[src/rtl/cdf_lut_birimi_pkg.sv]
// rtl/cdf_lut_birimi_pkg.sv - shared widths, defaults and FSM states for the CDF/LUT builder
package cdf_lut_birimi_pkg;

    localparam int PIXEL_BIT                = 8;
    localparam int LUT_BIT                  = 8;
    localparam int VARSAYILAN_PIXEL_SAYISI  = 76800;
    localparam int VARSAYILAN_SAYAC_BIT     = 17;

    typedef enum logic [2:0] {
        BOSTA = 3'd0,
        OKU   = 3'd1,
        BEKLE = 3'd2,
        BOL   = 3'd3,
        YAZ   = 3'd4,
        BITTI = 3'd5
    } durum_t;

endpackage

[src/rtl/cdf_lut_birimi_bolucu_8.sv]
// rtl/cdf_lut_birimi_bolucu_8.sv - fixed 8-cycle restoring divider producing an 8-bit quotient
module bolucu_8 #(
    parameter int BOLUNEN_BIT = 25,
    parameter int BOLEN_BIT   = 17
) (
    input  logic                   clk_i,
    input  logic                   rst_i,
    input  logic                   yukle_i,
    input  logic                   adim_i,
    input  logic [BOLUNEN_BIT-1:0] bolunen_i,
    input  logic [BOLEN_BIT-1:0]   bolen_i,
    output logic [7:0]             bolum_o,
    output logic                   tasma_o
);

    localparam int GENIS = (BOLUNEN_BIT > BOLEN_BIT + 8) ? BOLUNEN_BIT : BOLEN_BIT + 8;

    logic [GENIS-1:0] kalan_q, kalan_d;
    logic [GENIS-1:0] bolen_q, bolen_d;
    logic [7:0]       bolum_q, bolum_d;
    logic             tasma_q, tasma_d;

    // A zero divisor makes every step succeed, so the quotient naturally becomes 255.
    always_comb begin
        kalan_d = kalan_q;
        bolen_d = bolen_q;
        bolum_d = bolum_q;
        tasma_d = tasma_q;
        if (yukle_i) begin
            kalan_d = GENIS'(bolunen_i);
            bolen_d = GENIS'(bolen_i) << 7;
            bolum_d = '0;
            tasma_d = (GENIS'(bolunen_i) >= (GENIS'(bolen_i) << 8));
        end else if (adim_i) begin
            if (kalan_q >= bolen_q) begin
                kalan_d = kalan_q - bolen_q;
                bolum_d = {bolum_q[6:0], 1'b1};
            end else begin
                bolum_d = {bolum_q[6:0], 1'b0};
            end
            bolen_d = bolen_q >> 1;
        end
    end

    always_ff @(posedge clk_i or posedge rst_i) begin
        if (rst_i) begin
            kalan_q <= '0;
            bolen_q <= '0;
            bolum_q <= '0;
            tasma_q <= 1'b0;
        end else begin
            kalan_q <= kalan_d;
            bolen_q <= bolen_d;
            bolum_q <= bolum_d;
            tasma_q <= tasma_d;
        end
    end

    assign bolum_o = bolum_q;
    assign tasma_o = tasma_q;

endmodule

[src/rtl/cdf_lut_birimi.sv]
// rtl/cdf_lut_birimi.sv - walks the histogram, accumulates the CDF and writes the equalization LUT
module cdf_lut_birimi
    import cdf_lut_birimi_pkg::*;
#(
    parameter int PIXEL_SAYISI = VARSAYILAN_PIXEL_SAYISI,
    parameter int SAYAC_BIT    = VARSAYILAN_SAYAC_BIT
) (
    input  logic                 clk_i,
    input  logic                 rst_i,
    input  logic                 baslat_i,
    input  logic [255:0]         valid_i,
    input  logic [SAYAC_BIT-1:0] cdf_min_i,
    output logic                 hist_rd_en_o,
    output logic [PIXEL_BIT-1:0] hist_addr_o,
    input  logic [SAYAC_BIT-1:0] hist_data_i,
    output logic                 lut_wr_en_o,
    output logic [PIXEL_BIT-1:0] lut_addr_o,
    output logic [LUT_BIT-1:0]   lut_data_o,
    output logic                 mesgul_o,
    output logic                 hazir_o
);

    localparam int                   PAY_BIT = SAYAC_BIT + 8;
    localparam logic [SAYAC_BIT-1:0] N       = SAYAC_BIT'(PIXEL_SAYISI);

    durum_t               durum_q, durum_d;
    logic [PIXEL_BIT-1:0] i_q, i_d;
    logic [SAYAC_BIT-1:0] cdf_q, cdf_d;
    logic [2:0]           adim_q, adim_d;
    logic                 den_sifir_q, den_sifir_d;

    logic [SAYAC_BIT-1:0] sayim, cdf_next, den, fark;
    logic [PAY_BIT-1:0]   pay, bolunen;
    logic                 bol_yukle, bol_adim;
    logic [LUT_BIT-1:0]   bolum;
    logic                 tasma;

    // Unwritten RAM entries hold garbage, so the valid mask gates what is summed.
    always_comb begin
        sayim    = valid_i[i_q] ? hist_data_i : '0;
        cdf_next = cdf_q + sayim;
        den      = N - cdf_min_i;
        fark     = cdf_next - cdf_min_i;
        pay      = (cdf_next > cdf_min_i) ? ((PAY_BIT'(fark) << 8) - PAY_BIT'(fark)) : '0;
        bolunen  = pay + PAY_BIT'(den >> 1);
    end

    bolucu_8 #(
        .BOLUNEN_BIT(PAY_BIT),
        .BOLEN_BIT  (SAYAC_BIT)
    ) u_bolucu (
        .clk_i    (clk_i),
        .rst_i    (rst_i),
        .yukle_i  (bol_yukle),
        .adim_i   (bol_adim),
        .bolunen_i(bolunen),
        .bolen_i  (den),
        .bolum_o  (bolum),
        .tasma_o  (tasma)
    );

    always_comb begin
        durum_d      = durum_q;
        i_d          = i_q;
        cdf_d        = cdf_q;
        adim_d       = adim_q;
        den_sifir_d  = den_sifir_q;
        bol_yukle    = 1'b0;
        bol_adim     = 1'b0;
        hist_rd_en_o = 1'b0;
        hist_addr_o  = '0;
        lut_wr_en_o  = 1'b0;
        lut_addr_o   = '0;
        lut_data_o   = '0;
        mesgul_o     = 1'b0;
        hazir_o      = 1'b0;
        case (durum_q)
            BOSTA: begin
                if (baslat_i) begin
                    cdf_d   = '0;
                    i_d     = '0;
                    durum_d = OKU;
                end
            end
            OKU: begin
                mesgul_o     = 1'b1;
                hist_rd_en_o = 1'b1;
                hist_addr_o  = i_q;
                durum_d      = BEKLE;
            end
            BEKLE: begin
                mesgul_o    = 1'b1;
                cdf_d       = cdf_next;
                den_sifir_d = (den == '0);
                bol_yukle   = 1'b1;
                adim_d      = '0;
                durum_d     = BOL;
            end
            BOL: begin
                mesgul_o = 1'b1;
                bol_adim = 1'b1;
                adim_d   = adim_q + 3'd1;
                if (adim_q == 3'd7) begin
                    durum_d = YAZ;
                end
            end
            YAZ: begin
                mesgul_o    = 1'b1;
                lut_wr_en_o = 1'b1;
                lut_addr_o  = i_q;
                // A single-valued image has no spread to stretch; fall back to identity.
                lut_data_o  = den_sifir_q ? i_q : (tasma ? {LUT_BIT{1'b1}} : bolum);
                if (i_q == {PIXEL_BIT{1'b1}}) begin
                    durum_d = BITTI;
                end else begin
                    i_d     = i_q + 8'd1;
                    durum_d = OKU;
                end
            end
            BITTI: begin
                hazir_o = 1'b1;
                durum_d = BOSTA;
            end
            default: durum_d = BOSTA;
        endcase
    end

    always_ff @(posedge clk_i or posedge rst_i) begin
        if (rst_i) begin
            durum_q     <= BOSTA;
            i_q         <= '0;
            cdf_q       <= '0;
            adim_q      <= '0;
            den_sifir_q <= 1'b0;
        end else begin
            durum_q     <= durum_d;
            i_q         <= i_d;
            cdf_q       <= cdf_d;
            adim_q      <= adim_d;
            den_sifir_q <= den_sifir_d;
        end
    end

endmodule

[config.mk]
export PLATFORM = asap7
export DESIGN_NAME = cdf_lut_birimi
export DESIGN_NICKNAME = d
export VERILOG_FILES = /design/src/rtl/cdf_lut_birimi_pkg.sv /design/src/rtl/cdf_lut_birimi_bolucu_8.sv /design/src/rtl/cdf_lut_birimi.sv
export SDC_FILE = /design/constraint.sdc
export NUM_CORES = 1
export LEC_CHECK = 0
export ABC_AREA = 1
export BUFFER_PORTS_ARGS = -buffer_cell BUFx3_ASAP7_75t_R
export CORE_UTILIZATION = 54
export CORNER = TC
export CTS_CLUSTER_SIZE = 10
export DETAILED_ROUTE_END_ITERATION = 6
export GPL_TIMING_DRIVEN = 0
export MAX_ROUTING_LAYER = M5
export PLACE_DENSITY = 0.89
export REMOVE_ABC_BUFFERS = 1
export SYNTH_ARGS = -nofsm -noshare
export SYNTH_HDL_FRONTEND = slang
export SYNTH_SLANG_ARGS = --single-unit
export TNS_END_PERCENT = 50
[constraint.sdc]
# times in ps, capacitances in fF
create_clock -name clk_i -period 1304 [get_ports clk_i]
set_clock_uncertainty 5 [all_clocks]
set_input_delay 195.6 -clock clk_i [delete_from_list [all_inputs] [get_ports clk_i]]
set_output_delay 195.6 -clock clk_i [all_outputs]
set_load 1 [all_outputs]
==> flow_summary_export.csv, run 1 <==
group,metric,value,unit
layout,drive_gt1_frac,0.273,
yosys,syn_area,260,sq um
detailed_routing,wl_per_cell,2.53,um
clock_network,clkSinkCount,90,
global_routing,m4_usage,0.0362,
placement,io_buffers,320,
critical_path,setup.worst_path.end_class,"flop",
critical_path,startpoint_type,"flop",
global_routing,grt_pass1_wl,10900,um
global_routing,grt_start_max_net_pins,49,
critical_path,required,1337,ps
detailed_routing,antenna_left,0,
sta,hold_viol_final,0,
status,status,"finished, violations left",
critical_path,path_max_fanout,44,
die,io_pins,321,
detailed_routing,vias,23666,
die,dieArea,574,sq um
clock_network,cts_tree,"built",
global_routing,grt_pass1_vias,21001,
die,die_h,24.0,um
yosys,avgSynthCellArea,0.110,sq um
global_routing,grt_most_used_layer,"M2",
critical_path,r2r_start,"i_q[0]$_DFFE_PP0P_",
critical_path,crit_buf_inv,11,
critical_path,r2r_slack,-2,ps
clock_network,h-tree-depth,3,
layout,layout.nets,3161,
detailed_routing,drt-total-wl,7650,um
global_routing,m3_usage,0.303,
sta,fin_ws,-1.79,ps
sta,min_period,1306,ps
detailed_routing,drtIter0Drc,452,
hold_path,min_path_type,"reg -> reg",
global_routing,grt_overflow,0,
detailed_routing,drcViolationCount,0,
critical_path,cpPeakStageDelay,68,ps
layout,final_cell_mix,"BUFx3, OAI21x1, NOR2x1",
yosys,ys_types,42,
die,core.rowCount,81,
critical_path,path_depth,53,
sta,finalSetupViolations,1,
layout,final_common_cell,"BUFx3",
clock_network,root_buffer,"BUFx8",
sta,slew-limit-headroom,0.141,
critical_path,crit_end,"u_bolucu.tasma_o$_DFFE_PP0P_",
placement,gp_congestion,0.686,
die,start_util,0.543,
critical_path,startpoint,"i_q[0]$_DFFE_PP0P_",
critical_path,r2r_cells,53,
die,fp.dieW,24.0,um
layout,num_antenna_cells,0,
placement,dp_hpwl,5750,um
status,violations,"setup timing",
yosys,ys_ff_latch,90,
run,maxCapViolations,0,
critical_path,crit_type,"reg -> reg",
clock_network,clkTransAtPathRegs,19,ps
yosys,async_reset_ff_frac,1.00,
sta,finalSetupTns,-1.79,ps
sta,post-route-period-util,1.00,
yosys,ys_seq_area_frac,0.131,
detailed_routing,drtPass1Iterations,4,
critical_path,critPathTopFamily,"compound AO/OA/AOI/OAI gates",
global_routing,grtUsagem2,0.318,
sta,drv_slew,0,
clock_network,cts_made_buffers,9,
clock_network,clockBufferDepth,2,
critical_path,arrival,1339,ps
sta,worst_slew_pin_slew,275,ps
yosys,synth_warnings,1,
detailed_routing,viasPerCell,7.82,
sta,maxClockFrequency,0.766,GHz
yosys,synth_ff_type,"DFFASRHQNx1",
critical_path,reg2reg_to,"u_bolucu.tasma_o$_DFFE_PP0P_",
die,coreArea,479,sq um
clock_network,insertion_delay,59,ps
global_routing,grt_usage,0.187,
critical_path,crit_slowest_cell,"DFFASRHQNx1",
layout,syn_to_final_growth,20.4,%
yosys,synthCells,2372,
-- how the worst min path moves through the flow --
stage | from | endpoint | cells after the start
floorplan | cdf_q[15]$_DFFE_PP0P_ | cdf_q[15]$_DFFE_PP0P_ | 1
global placement | cdf_q[15]$_DFFE_PP0P_ | cdf_q[15]$_DFFE_PP0P_ | 1
detailed placement | cdf_q[15]$_DFFE_PP0P_ | cdf_q[15]$_DFFE_PP0P_ | 1
CTS | cdf_q[15]$_DFFE_PP0P_ | cdf_q[15]$_DFFE_PP0P_ | 1
global route | cdf_q[15]$_DFFE_PP0P_ | cdf_q[15]$_DFFE_PP0P_ | 1
finish | cdf_q[15]$_DFFE_PP0P_ | cdf_q[15]$_DFFE_PP0P_ | 1
-- cell usage after synthesis (2+ instances only) --
library cell  number  share of area
BUFx5              5         0.0022
NAND3x1           38          0.023
AO221x1           20          0.011
OAI22x1            5         0.0028
BUFx2             51          0.014
NOR3x1            25          0.015
AND4x1             3         0.0012
BUFx3             17         0.0057
AOI21x1          307           0.14
NAND2x2           10         0.0056
AO21x1            57          0.019
AO22x1            26          0.013
BUFx4f             7         0.0031
OR3x1             16         0.0054
MAJx2              5         0.0025
OA211x2           11         0.0049
OAI21x1          360           0.16
BUFx4              4         0.0016
XOR2x1             3         0.0020
AOI221x1           2         0.0016
FAx1               8         0.0063
NOR2x1           358           0.12
BUFx12f            3         0.0030
INVx1            317          0.053
BUFx6f            13         0.0073
DFFASRHQNx1       90           0.13
AO32x1            26          0.012
AOI22x1            3         0.0017
AND2x2            71          0.024
AND3x1            43          0.014
XOR2x2            84          0.052
XNOR2x2           27          0.017
OA22x2             3         0.0017
AOI211x1           7         0.0047
INVx2              3        0.00067
OR2x2              6         0.0020
NAND2x1          303           0.10
NOR2x2             5         0.0028
OA21x2            27          0.011
-- repair_timing --
item / CTS / global route
cloned: 0 / 5
hold buffers: 0 / 0
pin swaps: 41 / 56
resized for setup: 12 / 35
setup buffers: 63 / 62
endpoints found under the setup margin: 25 / 8
-- layout make-up --
type | instances | area, sq um
Fill cell | 1861 | 166
Clock inverter | 3 | 0.262
Inverter | 321 | 14.6
Timing Repair Buffer | 488 | 50.2
Sequential cell | 90 | 34.1
Tie cell | 90 | 3.94
Multi-Input combinational cell | 1860 | 204
Clock buffer | 13 | 2.17
Tap cell | 162 | 4.72
-- cell families (layout without fill, tap and decap cells) --
group                    Yosys count  count (layout)  synth area share
buffers and inverters            421             825            0.0914
other                              1              90          0.000168
AO/OA/AOI/OAI                    854             854             0.382
XOR/XNOR                         114             114            0.0704
AND/OR/NAND/NOR                  879             879             0.317
adder cells (fa/ha/maj)           13              13           0.00879
flip-flops                        90              90             0.131
-- per-stage QoR --
| stage | std cells | util | hold WS (ps) | worst slack [ps] | cell area (sq um) |
|---|---|---|---|---|---|
| after floorplan | 2361 | - | 49.3 | -1308 | 255 |
| after global placement | 2843 | 0.599 | 50.7 | -1694 | 287 |
| after detailed placement | 2885 | 0.618 | 53.1 | -349 | 296 |
| after CTS | 2962 | 0.635 | 52.6 | 1.56 | 305 |
| after global routing | 3027 | 0.654 | 53.8 | -16.5 | 314 |
| final | 3027 | 0.654 | 53.2 | -1.79 | 314 |
-- flip-flops by register name, summed over array words and instances, names as in the netlist --
name and count:
u_bolucu.kalan_q 25, u_bolucu.bolen_q 24, cdf_q 17, i_q 8
u_bolucu.bolum_o 8, adim_q 3, durum_q 3, den_sifir_q 1
u_bolucu.tasma_o 1
-- per-layer routing --
layer,share of wire,routed length (um)
M7,0,0
M5,0.050,385
M3,0.51,3890
M4,0.15,1160
M2,0.29,2210
M6,0,0
Power of run 1 is left out: the tool's default activity adds up to more than one toggle a clock period on the data nets, which glitch-free logic cannot reach.
==> inputs of run 2 (changes only) <==
--- a/config.mk
+++ b/config.mk
@@ -5,15 +5,14 @@
 export SDC_FILE = /design/constraint.sdc
 export NUM_CORES = 1
 export LEC_CHECK = 0
-export ABC_AREA = 1
 export BUFFER_PORTS_ARGS = -buffer_cell BUFx3_ASAP7_75t_R
-export CORE_UTILIZATION = 54
+export CORE_UTILIZATION = 53
 export CORNER = TC
 export CTS_CLUSTER_SIZE = 10
 export DETAILED_ROUTE_END_ITERATION = 6
 export GPL_TIMING_DRIVEN = 0
 export MAX_ROUTING_LAYER = M5
-export PLACE_DENSITY = 0.89
+export PLACE_DENSITY = 0.88
 export REMOVE_ABC_BUFFERS = 1
 export SYNTH_ARGS = -nofsm -noshare
 export SYNTH_HDL_FRONTEND = slang
==> flow_summary_export.csv, run 2 <==
group,metric,value,unit
global_routing,m4_usage,0.0560,
clock_network,clockBufferDepth,2,
detailed_routing,drt-total-wl,7180,um
layout,drive_gt1_frac,0.487,
die,fp.dieW,23.2,um
layout,final_cell_mix,"BUFx3, NAND2x1, INVx1",
die,io_pins,321,
yosys,netlist.top_cell.by_area,"DFFASRHQNx1",
yosys,ys_ff_latch,90,
global_routing,grt_pass1_wl,10600,um
hold_path,min_path_type,"reg -> reg",
global_routing,m3_usage,0.310,
global_routing,grt_usage,0.199,
detailed_routing,wl_per_cell,2.68,um
critical_path,cpPeakStageDelay,71,ps
sta,slew-limit-headroom,0.0496,
yosys,ys_seq_area_frac,0.144,
critical_path,required,1353,ps
yosys,avgSynthCellArea,0.115,sq um
global_routing,grt_most_used_layer,"M2",
critical_path,path_max_fanout,7,
placement,dp_hpwl,5310,um
global_routing,grt_pass1_vias,20365,
yosys,async_reset_ff_frac,1.00,
sta,drv_slew,0,
clock_network,cts_tree,"built",
clock_network,clkTransAtPathRegs,35,ps
sta,worst_slew_pin_slew,304,ps
layout,largest_register_ffs,25,
critical_path,critPathTopFamily,"compound AO/OA/AOI/OAI gates",
detailed_routing,vias,22647,
power_and_ir_drop,p_leak,260,nW
sta,hold_viol_final,0,
die,dieArea,537,sq um
layout,layout.nets,2820,
critical_path,crit_slowest_cell,"DFFASRHQNx1",
detailed_routing,antenna_left,0,
placement,io_buffers,320,
sta,finalSetupViolations,9,
die,coreArea,445,sq um
yosys,synth_warnings,1,
detailed_routing,drcViolationCount,0,
yosys,synth_area_leaders,"DFFASRHQNx1, XNOR2x2, NAND2x1",
sta,maxClockFrequency,0.718,GHz
sta,whs,49.0,ps
sta,min_period,1393,ps
placement,gp_congestion,0.710,
yosys,yosysMostFrequentCell,"NAND2x1",
critical_path,crit_buf_inv,16,
clock_network,clkSinkCount,90,
layout,register_area,34.1,sq um
clock_network,root_buffer,"BUFx4",
sta,fin_ws,-88.8,ps
clock_network,postCtsHoldBufs,0,
status,violations,"setup timing",
layout,final_common_cell,"BUFx3",
layout,num_antenna_cells,0,
run,maxCapViolations,0,
detailed_routing,drtPass1Iterations,4,
layout,regMostFlops,"u_bolucu.kalan_q",
clock_network,cts_made_buffers,9,
layout,multi_input_area,186,sq um
critical_path,setup.worst_path.end_class,"flop",
die,core.rowCount,78,
layout,syn_to_final_growth,21.7,%
sta,post-route-period-util,1.07,
layout,largestRegisters,"u_bolucu.kalan_q (25), u_bolucu.bolen_q (24), cdf_q (17)",
critical_path,arrival,1442,ps
critical_path,crit_type,"reg -> reg",
yosys,syn_area,237,sq um
die,start_util,0.534,
detailed_routing,viasPerCell,8.45,
clock_network,h-tree-depth,3,
global_routing,grt_overflow,0,
power_and_ir_drop,power.density,6640,nW/um^2
power_and_ir_drop,vdd_drop_max,3.68,mV
sta,rsz0062_at_grt,"yes",
global_routing,grtUsagem2,0.328,
yosys,synth_ff_type,"DFFASRHQNx1",
layout,fill_cells,2007,
status,status,"finished, violations left",
yosys,yosys-top-cells-count,"NAND2x1, INVx1, OA211x2, OR3x1, XNOR2x2",
critical_path,startpoint_type,"flop",
detailed_routing,drtIter0Drc,562,
yosys,synthCells,2063,
die,die_h,23.2,um
power_and_ir_drop,p_total,1.92,mW
yosys,yosysTopAreaCellShare,0.144,
critical_path,crit_path_frequent_cell,"BUFx12f",
global_routing,grt_start_max_net_pins,47,
clock_network,insertion_delay,71,ps
yosys,ys_types,51,
run 2: cells by family after synthesis:
kind of cell               Yosys count  synth area share
AOI/OAI and AO/OA                  630             0.323
DFF                                 90             0.144
buffers and inverters              332            0.0812
xor gates and xnor gates           150             0.101
other                                1          0.000184
adders and majority gates           81            0.0472
and+or+nand+nor                    779             0.303
run 2: power by group:
part	leakage [nW]	internal, mW	switching, mW	total, mW
clock network	2.26	0.0208	0.0337	0.0545
logic	242	0.892	0.842	1.73
registers	15.7	0.102	0.0288	0.131
run 2: repair_timing:
item                                    CTS  global route
cloned                                   12             0
pin swaps                                80            49
setup buffers                           101            26
endpoints found under the setup margin   26            10
gates resized for setup                  70            10
run 2: routing by layer:
metal | routed length (um) | up-vias | share of wire
M2 | 2110 | 11907 | 0.29
M4 | 1170 | 396 | 0.16
M3 | 3460 | 2123 | 0.48
M1 | - | 8221 | -
M6 | 0 | 0 | 0
M7 | 0 | - | 0
M5 | 446 | 0 | 0.062
run 2: final timing paths:
| kind | start | depth (start not counted) | endpoint | slack [ps] |
|---|---|---|---|---|
| worst max register to register | i_q[0]$_DFFE_PP0P_ | 47 | u_bolucu.tasma_o$_DFFE_PP0P_ | -89 |
| worst min-delay path | u_bolucu.bolum_o[7]$_DFFE_PP0P_ | 1 | u_bolucu.bolum_o[7]$_DFFE_PP0P_ | 49 |
| max in group asynchronous | rst_i | 3 | u_bolucu.bolen_q[20]$_DFFE_PP0P_ | 1091 |
| min in group asynchronous | rst_i | 2 | u_bolucu.bolen_q[2]$_DFFE_PP0P_ | 121 |
| worst max-delay path | i_q[0]$_DFFE_PP0P_ | 47 | u_bolucu.tasma_o$_DFFE_PP0P_ | -89 |
| worst min register to register | u_bolucu.bolum_o[7]$_DFFE_PP0P_ | 1 | u_bolucu.bolum_o[7]$_DFFE_PP0P_ | 49 |
run 2: area by class of cell:
type                    count  share of cell area
clock inverters             5             0.00323
inverters                 201              0.0314
well taps                 156              0.0157
tie cells                  90              0.0136
repair buffers            483               0.168
clock buffers              11             0.00449
multi-input cells        1643               0.645
repair inverters            1            0.000404
flip-flops and latches     90               0.118
run 2: metrics by stage:
stage / TNS (ps) / std cells / setup slack (ps) / util / instance area, sq um
5_1_grt: -515 / 2680 / -111 / 0.650 / 289
4_1_cts: -92.7 / 2654 / -55.3 / 0.643 / 286
3_5_place_dp: -6950 / 2525 / -459 / 0.605 / 269
6_report: -324 / 2680 / -88.8 / 0.650 / 289
2_1_floorplan: -24567 / 2021 / -992 / - / 231
3_3_place_gp: -38567 / 2497 / -1333 / 0.592 / 263
(Power assumes the default switching activity.)
==> inputs of run 3 (changes only) <==
--- a/config.mk
+++ b/config.mk
@@ -17,4 +17,4 @@
 export SYNTH_ARGS = -nofsm -noshare
 export SYNTH_HDL_FRONTEND = slang
 export SYNTH_SLANG_ARGS = --single-unit
-export TNS_END_PERCENT = 50
+export TNS_END_PERCENT = 5
==> flow_summary_export.csv, run 3 (synthesized netlist as in run 2, its figures left out) <==
group,metric,value,unit
status,status,"finished, violations left",
status,violations,"setup timing",
sta,finalSetupViolations,8,
global_routing,grt_pass1_wl,10500,um
critical_path,cpPeakStageDelay,83,ps
die,start_util,0.534,
clock_network,h-tree-depth,3,
global_routing,grt_usage,0.197,
sta,slew-limit-headroom,0.0358,
detailed_routing,wl_per_cell,2.66,um
placement,io_buffers,320,
global_routing,grt_overflow,0,
layout,largestRegisters,"u_bolucu.kalan_q (25), u_bolucu.bolen_q (24), cdf_q (17)",
critical_path,setup.worst_path.end_class,"flop",
die,fp.dieW,23.2,um
critical_path,crit_slowest_cell,"DFFASRHQNx1",
layout,fin_area,287,sq um
layout,regMostFlops,"u_bolucu.kalan_q",
hold_path,min-delay-start,"u_bolucu.bolum_o[7]$_DFFE_PP0P_",
placement,gp_congestion,0.710,
critical_path,crit_type,"reg -> reg",
layout,drive_gt1_frac,0.482,
critical_path,required,1367,ps
critical_path,r2r_slack,-94,ps
placement,dp.cells,2525,
critical_path,path_max_fanout,23,
layout,final_common_cell,"BUFx3",
clock_network,cts_tree,"built",
die,dieArea,537,sq um
layout,layout.nets,2795,
global_routing,grt_pass1_vias,20193,
critical_path,crit_end,"u_bolucu.tasma_o$_DFFE_PP0P_",
run,maxCapViolations,0,
sta,maxClockFrequency,0.715,GHz
hold_path,min_path_type,"reg -> reg",
power_and_ir_drop,p_leak,256,nW
detailed_routing,viasPerCell,8.40,
sta,min_period,1398,ps
detailed_routing,drt-total-wl,7050,um
clock_network,clkSinkCount,90,
sta,worst_slew_pin_slew,309,ps
layout,largest_register_ffs,25,
detailed_routing,antenna_left,0,
clock_network,clockBufferDepth,2,
global_routing,grt_start_max_net_pins,47,
critical_path,reg2reg_to,"u_bolucu.tasma_o$_DFFE_PP0P_",
placement,place_area,269,sq um
clock_network,root_buffer,"BUFx4",
power_and_ir_drop,vdd_drop_max,3.70,mV
detailed_routing,drcViolationCount,0,
sta,post-route-period-util,1.07,
placement,dp_hpwl,5310,um
clock_network,clkTransAtPathRegs,32,ps
layout,final_cells,2655,
die,die_h,23.2,um
layout,num_antenna_cells,0,
placement,pre_cts_ws,-459,ps
critical_path,r2r_cells,43,
detailed_routing,vias,22291,
sta,drv_slew,0,
layout,syn_to_final_growth,20.7,%
detailed_routing,drtPass1Iterations,4,
clock_network,cts_made_buffers,9,
critical_path,arrival,1461,ps
critical_path,startpoint_type,"flop",
critical_path,r2r_start,"i_q[1]$_DFFE_PP0P_",
die,io_pins,321,
clock_network,insertion_delay,70,ps
power_and_ir_drop,power.density,6600,nW/um^2
sta,rsz0062_at_grt,"yes",
critical_path,startpoint,"i_q[1]$_DFFE_PP0P_",
die,core.rowCount,78,
die,coreArea,445,sq um
layout,final_cell_mix,"BUFx3, NAND2x1, INVx1",
critical_path,crit_path_frequent_cell,"OA211x2",
detailed_routing,drtIter0Drc,627,
sta,hold_viol_final,0,
sta,fin_ws,-94.1,ps
sta,finalSetupTns,-346,ps
run 3: worst min-delay path by stage:
stage,endpoint,slack (ps),cells after the start
after floorplan,u_bolucu.bolum_o[7]$_DFFE_PP0P_,49,1
after global placement,u_bolucu.bolum_o[7]$_DFFE_PP0P_,50,1
after global routing,u_bolucu.bolum_o[7]$_DFFE_PP0P_,53,1
final,u_bolucu.bolum_o[7]$_DFFE_PP0P_,49,1
after detailed placement,u_bolucu.bolum_o[7]$_DFFE_PP0P_,51,1
after CTS,u_bolucu.bolum_o[7]$_DFFE_PP0P_,49,1
run 3: what timing repair did:
action / CTS / global route
setup endpoints to repair: 26 / 10
setup buffers: 88 / 14
gates resized for setup: 66 / 14
pin swaps: 71 / 46
hold endpoints to repair: 0 / 0
cloned: 11 / 1
hold buffers: 0 / 0
run 3: worst max-delay path, delay by kind of cell, from the launching register on:
family / cells / cell delay [ps]
AOI/OAI and AO/OA: 21 / 661
adders and majority gates: 3 / 138
buffers and inverters: 14 / 313
DFF: 1 / 83
and+or+nand+nor: 5 / 166
run 3: final cells by class:
class	count	area, sq um
repair buffers	458	46.2
fillers	2038	158
tie cells	90	3.94
inverters	201	9.08
multi-input cells	1643	186
repair inverters	1	0.117
well taps	156	4.55
flip-flops and latches	90	34.1
clock buffers	11	1.30
clock inverters	5	0.933
run 3: layer usage:
layer | routed length [um] | track usage | up-vias
M7 | 0 | - | -
M6 | 0 | - | 0
M5 | 425 | 0.0489 | 0
M4 | 1130 | 0.0569 | 361
M3 | 3390 | 0.307 | 2003
M2 | 2110 | 0.325 | 11753
M1 | - | - | 8174
run 3: through the flow:
| stage | total power [mW] | util | hold slack, ps |
|---|---|---|---|
| 2_1_floorplan | 1.50 | - | 48.9 |
| 3_3_place_gp | 1.65 | 0.592 | 50.5 |
| 3_5_place_dp | 1.68 | 0.605 | 50.7 |
| 4_1_cts | 1.83 | 0.640 | 49.1 |
| 5_1_grt | 1.94 | 0.644 | 53.0 |
| 6_report | 1.89 | 0.644 | 48.9 |
run 3: power by group:
part           total (mW)  switching [mW]  internal, mW
clock network      0.0544          0.0336        0.0208
logic                1.71           0.835         0.870
registers           0.131          0.0287         0.102
total                1.89           0.898         0.993
